**config.mk**
```make
export PLATFORM = asap7
export DESIGN_NAME = apb_master_ctrl
export DESIGN_NICKNAME = d
export VERILOG_FILES = /design/src/rtl/apb_pkg.sv /design/src/rtl/apb_timeout_cnt.sv /design/src/rtl/apb_master_ctrl.sv
export SDC_FILE = /design/constraint.sdc
export NUM_CORES = 1
export LEC_CHECK = 0
export BUFFER_PORTS_ARGS = -buffer_cell BUFx2_ASAP7_75t_R
export CORE_ASPECT_RATIO = 1.25
export CORE_UTILIZATION = 45
export CORNER = TC
export DETAILED_ROUTE_END_ITERATION = 8
export GPL_ROUTABILITY_DRIVEN = 0
export PLACE_DENSITY_LB_ADDON = 0.12
export SETUP_SLACK_MARGIN = 10.0
export SKIP_CTS_REPAIR_TIMING = 1
export SYNTH_ARGS = -nofsm -noshare
export SYNTH_HDL_FRONTEND = slang
export SYNTH_HIERARCHICAL = 1
export SYNTH_MINIMUM_KEEP_SIZE = 0
export SYNTH_SLANG_ARGS = --single-unit
export TNS_END_PERCENT = 30
```
**constraint.sdc**
```tcl
# times in ps, capacitances in fF
create_clock -name pclk -period 440 [get_ports pclk]
set_input_delay 44 -clock pclk [delete_from_list [all_inputs] [get_ports pclk]]
set_output_delay 44 -clock pclk [all_outputs]
set_load 2 [all_outputs]
```
**src/rtl/apb_pkg.sv**
```systemverilog
// Shared definitions for the APB master controller.
// Holds the FSM state type and default widths.
package apb_pkg;

    localparam int APB_ADDR_W  = 32;
    localparam int APB_DATA_W  = 32;
    localparam int APB_TIMEOUT = 16;

    typedef enum logic [1:0] {
        IDLE   = 2'd0,
        SETUP  = 2'd1,
        ACCESS = 2'd2
    } apb_state_e;

endpackage

```
**src/rtl/apb_timeout_cnt.sv**
```systemverilog
// Counts consecutive wait cycles in the ACCESS phase.
// at_limit flags that the next wait cycle is the last one allowed.
module apb_timeout_cnt
    import apb_pkg::*;
#(
    parameter int LIMIT = APB_TIMEOUT
) (
    input  logic clk,
    input  logic rst,
    input  logic clr,
    input  logic inc,
    output logic at_limit
);

    localparam int CW = (LIMIT > 1) ? $clog2(LIMIT + 1) : 1;
    localparam logic [CW-1:0] LAST = (LIMIT > 0) ? CW'(LIMIT - 1) : '0;

    logic [CW-1:0] cnt;

    assign at_limit = (LIMIT > 0) && (cnt == LAST);

    // Wait-cycle counter, saturating so a disabled limit never wraps
    always_ff @(posedge clk) begin
        if (rst) begin
            cnt <= '0;
        end else if (clr) begin
            cnt <= '0;
        end else if (inc && (cnt != {CW{1'b1}})) begin
            cnt <= cnt + 1'b1;
        end
    end

endmodule

```
**src/rtl/apb_master_ctrl.sv**
```systemverilog
// APB master: turns local requests into SETUP/ACCESS transfers.
// Completes on PREADY, or aborts with an error after too many waits.
module apb_master_ctrl
    import apb_pkg::*;
#(
    parameter int ADDR_W  = APB_ADDR_W,
    parameter int DATA_W  = APB_DATA_W,
    parameter int TIMEOUT = APB_TIMEOUT
) (
    input  logic              pclk,
    input  logic              rst,
    input  logic              req_valid,
    output logic              req_ready,
    input  logic              req_write,
    input  logic [ADDR_W-1:0] req_addr,
    input  logic [DATA_W-1:0] req_wdata,
    output logic              rsp_valid,
    output logic [DATA_W-1:0] rsp_rdata,
    output logic              rsp_err,
    output logic [ADDR_W-1:0] PADDR,
    output logic              PSEL,
    output logic              PENABLE,
    output logic              PWRITE,
    output logic [DATA_W-1:0] PWDATA,
    input  logic [DATA_W-1:0] PRDATA,
    input  logic              PREADY,
    input  logic              PSLVERR
);

    apb_state_e state;
    apb_state_e state_next;

    logic accept;
    logic complete;
    logic timeout;
    logic at_limit;
    logic cnt_clr;
    logic cnt_inc;

    assign accept   = req_valid && req_ready;
    assign cnt_clr  = (state == SETUP);
    assign cnt_inc  = (state == ACCESS) && !PREADY;
    assign complete = (state == ACCESS) && PREADY;
    assign timeout  = cnt_inc && at_limit;

    apb_timeout_cnt #(
        .LIMIT (TIMEOUT)
    ) u_tmo (
        .clk      (pclk),
        .rst      (rst),
        .clr      (cnt_clr),
        .inc      (cnt_inc),
        .at_limit (at_limit)
    );

    // State register
    always_ff @(posedge pclk) begin
        if (rst) begin
            state <= IDLE;
        end else begin
            state <= state_next;
        end
    end

    // Next state and APB phase strobes
    always_comb begin
        state_next = state;
        req_ready  = 1'b0;
        PSEL       = 1'b0;
        PENABLE    = 1'b0;
        unique case (state)
            IDLE: begin
                req_ready = !rst;
                if (req_valid && !rst) begin
                    state_next = SETUP;
                end
            end
            SETUP: begin
                PSEL       = 1'b1;
                state_next = ACCESS;
            end
            ACCESS: begin
                PSEL    = 1'b1;
                PENABLE = 1'b1;
                if (complete || timeout) begin
                    state_next = IDLE;
                end
            end
            default: begin
                state_next = IDLE;
            end
        endcase
    end

    // Capture the request; held until the next accept
    always_ff @(posedge pclk) begin
        if (rst) begin
            PADDR  <= '0;
            PWRITE <= 1'b0;
            PWDATA <= '0;
        end else if (accept) begin
            PADDR  <= req_addr;
            PWRITE <= req_write;
            PWDATA <= req_wdata;
        end
    end

    // Response pulse; data and error held until the next response
    always_ff @(posedge pclk) begin
        if (rst) begin
            rsp_valid <= 1'b0;
            rsp_err   <= 1'b0;
            rsp_rdata <= '0;
        end else begin
            rsp_valid <= complete || timeout;
            if (complete) begin
                rsp_err   <= PSLVERR;
                rsp_rdata <= (!PWRITE && !PSLVERR) ? PRDATA : '0;
            end else if (timeout) begin
                rsp_err   <= 1'b1;
                rsp_rdata <= '0;
            end
        end
    end

endmodule

```
==> impl_metrics.json, run 1 <==
{
  "ys_ff_latch": 106,
  "drive_above_1_share_pct": 50.8,
  "cts_inserted_buffers": 9,
  "portBuffers": 203,
  "grt_remaining_overflow": 0,
  "start_util_pct": 46.0,
  "wl_um": 1520,
  "die_x_um": 13.0,
  "hold_viol_final": 0,
  "rsz0062_at_grt": "false",
  "fmax_mhz": 2940,
  "fp.coreArea_um2": 147,
  "io_pins": 204,
  "skew_ps": 4.93,
  "worstPathMaxFanout": 31,
  "crit_required_ps": 396,
  "clockBufferDepth": 2,
  "start_kind": "register",
  "worstMarginPinSlew_ps": 263,
  "grt_pass1_wl_um": 2350,
  "tns_ps": 0,
  "dr_wl_m3_um": 714,
  "status": "finished clean",
  "maxSlewHeadroom_pct": 17.8,
  "cts_sinks": 106,
  "path_clk_slew_ps": 30,
  "dp_hpwl_um": 1090,
  "syn_avg_cell_area_um2": 0.139,
  "arrival_ps": 297,
  "synth.top_cell.area_share_pct": 45.6,
  "rows": 50,
  "p_leak_uw": 0.0752,
  "synthCells": 487,
  "fin_util_pct": 60.0,
  "dieArea_um2": 204,
  "ir_drop_mv": 2.92,
  "synth_area_um2": 67.8,
  "firstDrtPassIters": 3,
  "final_common_cell": "BUFx2",
  "synth_fp_nets": 589,
  "drt-m2-wl_um": 540,
  "wl_per_cell_um": 1.82,
  "multiInputGateArea_um2": 28.1,
  "nets": 829,
  "drcViolationCount": 0,
  "cp-end-kind": "output pin",
  "finalSetupViolations": 0,
  "ys_async_sr_fraction_pct": 0,
  "vias": 5185,
  "finalCritPeriodShare_pct": 77.4,
  "first_iter_violations": 138,
  "antenna_cells": 0,
  "drv_slew": 0,
  "grt_pass1_vias": 5029,
  "synth_top_cell_by_area": "DFFHQNx1",
  "hp-class": "in2reg",
  "yosysWarnings": 33,
  "route.m4.wl_um": 143,
  "cts_tree": "built",
  "maxCapViolCount": 0,
  "final_cell_mix": "BUFx2 (268), INVx1 (109), DFFHQNx1 (106)",
  "synth_cell_types": 30,
  "min_period_ps": 341,
  "cellPowerDensity_mw_per_mm2": 6460,
  "clkLatencyLatePin_ps": 66,
  "syn2layout_area_growth_pct": 30.3,
  "seqCellArea_um2": 30.9,
  "cts-root-buf": "BUFx4",
  "path_class": "reg2out",
  "synth.area.top_cells": "DFFHQNx1 (46%), AOI211x1 (18%), INVx1 (7.0%)",
  "cts_htree_levels": 3,
  "n_fill_cell": 780,
  "synth_ff_type": "DFFHQNx1",
  "track_usage_pct": 8.89,
  "r2r_slack_ps": 123,
  "synth_seq_area_share_pct": 45.6,
  "ant_nets": 0,
  "power_uw": 570,
  "die_h_um": 15.7,
  "via_per_inst": 6.23,
  "grt_max_degree": 67
}
## metrics by stage
stage | area (um2) | hold slack, ps | cells | worst slack [ps]
after detailed placement | 81.9 | 56.5 | 751 | 131
after global placement | 81.9 | 56.3 | 751 | 135
after CTS | 83.6 | -7.86 | 767 | 94.2
final | 88.3 | 8.74 | 832 | 99.3
after global routing | 88.3 | 4.57 | 832 | 83.6
after floorplan | 67.8 | 52.2 | 487 | 182
## metal layers
layer  track usage, %  share of wire (%)
M7                  0                  0
M5               4.87                7.9
M3               17.3                 47
M6                  0                  0
M4               3.43                9.4
M2               18.2                 36
## flip-flops by register name (all words and copies together), names as in the netlist
| name | count |
|---|---|
| rsp_valid | 1 |
| u_tmo/cnt | 5 |
| PWDATA | 32 |
| rsp_err | 1 |
| rsp_rdata | 32 |
| state | 2 |
| PWRITE | 1 |
| PADDR | 32 |
## synthesized netlist by cell type (2+ instances only)
library cell,number
AND2x2,32
AND3x1,4
AND4x1,5
AO21x1,26
AO21x2,39
AO22x2,3
AO32x1,29
AOI211x1,68
BUFx2,30
BUFx3,2
BUFx4f,4
BUFx6f,6
DFFHQNx1,106
INVx1,109
NOR2x1,3
OA21x2,2
OR2x2,2
OR3x1,5
## cell families after synthesis
kind of cell	after synthesis	share of synthesized area, %
simple gates	57	7.87
compound gates	171	33.6
flops	106	45.6
buf+inv	153	13.0
## critical path, cell delays in order (launching register included)
cell,delay (ps)
DFFHQNx1,71
INVx1,37
AND2x2,64
OR2x2,37
BUFx2,21
## layout make-up
| cell class | instances | area share, % |
|---|---|---|
| inverters | 110 | 5.46 |
| clock inverters | 3 | 0.281 |
| flip-flops and latches | 106 | 35.0 |
| repair buffers | 272 | 22.5 |
| multi-input cells | 228 | 31.8 |
| well taps | 100 | 3.30 |
| clock buffers | 13 | 1.62 |
## worst paths after layout
| path | from | to | cells after the start |
|---|---|---|---|
| worst max-delay path | state[1]$_SDFFE_PP0P_ | PSEL | 4 |
| worst min register to register | u_tmo/cnt[4]$_SDFFE_PP0P_ | u_tmo/cnt[4]$_SDFFE_PP0P_ | 1 |
| worst min-delay path | PRDATA[24] | rsp_rdata[24]$_SDFFE_PP0P_ | 3 |
| worst max register to register | state[0]$_SDFFE_PP0P_ | PADDR[4]$_SDFFE_PP0P_ | 3 |
## power by group
part	internal (uW)	switching, uW
Combinational	51.0	54.6
Sequential	302	9.26
Clock	60.4	93.3
No activity file was read; power rests on OpenSTA's default activity.
==> run 2, diff against run 1 <==
--- a/config.mk
+++ b/config.mk
@@ -5,6 +5,7 @@
 export SDC_FILE = /design/constraint.sdc
 export NUM_CORES = 1
 export LEC_CHECK = 0
+export ABC_AREA = 1
 export BUFFER_PORTS_ARGS = -buffer_cell BUFx2_ASAP7_75t_R
 export CORE_ASPECT_RATIO = 1.25
 export CORE_UTILIZATION = 45
==> constraint.sdc (replaced) <==
# times in ps, capacitances in fF
create_clock -name pclk -period 280 [get_ports pclk]
set_input_delay 28 -clock pclk [delete_from_list [all_inputs] [get_ports pclk]]
set_output_delay 28 -clock pclk [all_outputs]
set_load 2 [all_outputs]
==> run 2 against run 1 <==
The run now ends with negative setup slack unresolved. Clock skew decreased by 0.44 ps. Critical endpoint is now PWDATA[9]$_SDFFE_PP0P_. Sequential power increased by 52%. Via count increased by 30%. Worst hold slack improved by 3.3 ps. Clock-buffer cell count unchanged. Largest power group unchanged. Critical path type is now reg2reg. Die area increased by 15%. Register-to-register slack got worse by 130 ps. Sequential share of layout area decreased by 7.3 points. Non-clock buffer count increased by 127.
==> impl_metrics.json, run 2 <==
{
  "internal-power_uw": 664,
  "cts_sinks": 106,
  "reg.largest.list": "PADDR: 32 flops, PWDATA: 32 flops, rsp_rdata: 32 flops",
  "final_common_cell": "BUFx2",
  "grt_pass1_vias": 5815,
  "n_fill_cell": 916,
  "status": "finished, violations left",
  "die_x_um": 13.9,
  "wl_um": 1830,
  "rows": 54,
  "worstPathMaxFanout": 54,
  "synth_cell_types": 19,
  "switching_power_uw": 285,
  "grt_remaining_overflow": 0,
  "synthTopCellsByCount": "INVx1 (145), NAND2x1 (110), DFFHQNx1 (106)",
  "synth_comb_area_leader": "compound AO/OA/AOI/OAI gates",
  "maxSlewHeadroom_pct": 19.7,
  "worstMarginPinSlew_ps": 257,
  "yosysMostFrequentCell": "INVx1",
  "start_kind": "register",
  "crit_required_ps": 341,
  "stdcell_count": 1144,
  "die_h_um": 16.9,
  "cp-end-kind": "register",
  "ys_ff_latch": 106,
  "drv_slew": 0,
  "syn_avg_cell_area_um2": 0.120,
  "drcViolationCount": 0,
  "io_pins": 204,
  "clockBufferDepth": 2,
  "ir_drop_mv": 3.34,
  "synth_ff_type": "DFFHQNx1",
  "first_iter_violations": 68,
  "wl_per_cell_um": 1.60,
  "antenna_cells": 0,
  "fin_util_pct": 64.4,
  "finalCritPeriodShare_pct": 103,
  "power_frac_clock_pct": 25.7,
  "timing.final.ws_setup_ps": -8.02,
  "hold_viol_final": 0,
  "clkLatencyLatePin_ps": 67,
  "hp-class": "in2reg",
  "path_clk_slew_ps": 31,
  "p_leak_uw": 0.100,
  "synth_top_cell_by_area": "DFFHQNx1",
  "grt_max_degree": 69,
  "path_class": "reg2reg",
  "synth_fp_nets": 768,
  "finalSetupViolations": 13,
  "nets": 1133,
  "synth_xor_area_share_pct": 0.401,
  "cts-root-buf": "BUFx4",
  "cts_inserted_buffers": 9,
  "synthAdderAreaFrac_pct": 0,
  "cellPowerDensity_mw_per_mm2": 8500,
  "syn2layout_area_growth_pct": 39.7,
  "fmax_mhz": 3470,
  "synthCells": 666,
  "ant_nets": 0,
  "skew_ps": 4.50,
  "final_cell_mix": "BUFx2 (367), INVx1 (142), NAND2x1 (110)",
  "placed_cells": 945,
  "min_period_ps": 288,
  "p_comb_share_pct": 24.5,
  "fp.coreArea_um2": 173,
  "firstDrtPassIters": 4,
  "violations": "negative setup slack",
  "p_seq_share_pct": 49.7,
  "rsz0062_at_grt": "true",
  "yosysWarnings": 33,
  "synth_area_um2": 79.9,
  "switching_share_pct": 30.0,
  "dieArea_um2": 235,
  "dp_hpwl_um": 1270,
  "synthSimpleGateAreaFrac_pct": 18.5,
  "maxCapViolCount": 0,
  "synth.top_cell.area_share_pct": 38.7,
  "arrival_ps": 349,
  "vias": 6718,
  "fin_hold_ws_ps": 12.0,
  "drive_above_1_share_pct": 41.5,
  "synth_seq_area_share_pct": 38.7,
  "cts_tree": "built",
  "ys_async_sr_fraction_pct": 0,
  "grt_pass1_wl_um": 2730,
  "synth_compound_gate_area_share_pct": 29.7,
  "via_per_inst": 5.87,
  "synth.area.top_cells": "DFFHQNx1 (39%), AOI21x1 (15%), OAI21x1 (15%)",
  "start_util_pct": 46.1,
  "track_usage_pct": 8.94,
  "portBuffers": 203,
  "cts_htree_levels": 3
}
## run 2: area by class of cell
cell class	instances	area [um2]	area share (%)
clock buffer	13	1.43	1.28
inverter	146	6.46	5.79
sequential	106	30.9	27.7
tap	108	3.15	2.82
clock inverter	3	0.248	0.222
timing repair buffer	399	30.5	27.3
multi-input combinational	369	38.9	34.9
## run 2: worst max-delay path, cell delays in order, from the launching register on
cell and delay (ps):
DFFHQNx2 80, NAND2x2 27, BUFx3 22, NOR2x1 14
BUFx10 33, NAND2x1 40, AOI21x1 15
## run 2: kinds of logic (layout without fill, tap and decap cells)
kind of cell	after synthesis	after routing
AO/OA/AOI/OAI	204	204
XOR/XNOR	2	2
buffers and inverters	191	561
flip-flops	106	106
AND/OR/NAND/NOR	163	163
## run 2: metal layers
metal / part of all wire [%] / vias to the layer above / global-route usage [%] / routed length, um
M1: - / 2747 / - / -
M6: 0 / 0 / 0 / 0
M4: 11 / 115 / 4.47 / 199
M5: 5.2 / 2 / 4.22 / 95
M7: 0 / - / 0 / 0
M3: 48 / 368 / 16.7 / 880
M2: 36 / 3486 / 18.7 / 659
## run 2: power by group through the flow
stage | registers [uW] | logic (uW) | clock network, uW
2_1_floorplan | 491 | 128 | 0
3_3_place_gp | 492 | 182 | 0
3_5_place_dp | 492 | 183 | 0
4_1_cts | 472 | 183 | 249
5_1_grt | 472 | 244 | 261
6_report | 472 | 233 | 244
## run 2: final timing paths
| check | cells past startpoint | slack [ps] | from | to |
|---|---|---|---|---|
| worst min register to register | 3 | 62 | rsp_rdata[21]$_SDFFE_PP0P_ | rsp_rdata[21]$_SDFFE_PP0P_ |
| worst min-delay path | 4 | 12 | rst | rsp_valid$_SDFF_PP0_ |
| worst max-delay path | 6 | -8 | state[0]$_SDFFE_PP0P_ | PWDATA[9]$_SDFFE_PP0P_ |
| worst max register to register | 6 | -8 | state[0]$_SDFFE_PP0P_ | PWDATA[9]$_SDFFE_PP0P_ |
## run 2: per-stage QoR
step                instance area [um2]  setup slack [ps]  TNS, ps  total power, uW
floorplan                          79.9              14.7        0              619
global placement                   96.1              19.7        0              673
detailed placement                 96.1              18.5        0              674
CTS                                97.7             -10.7    -11.9              904
global route                        112             -9.69    -85.0              977
finish                              112             -8.02    -54.7              949
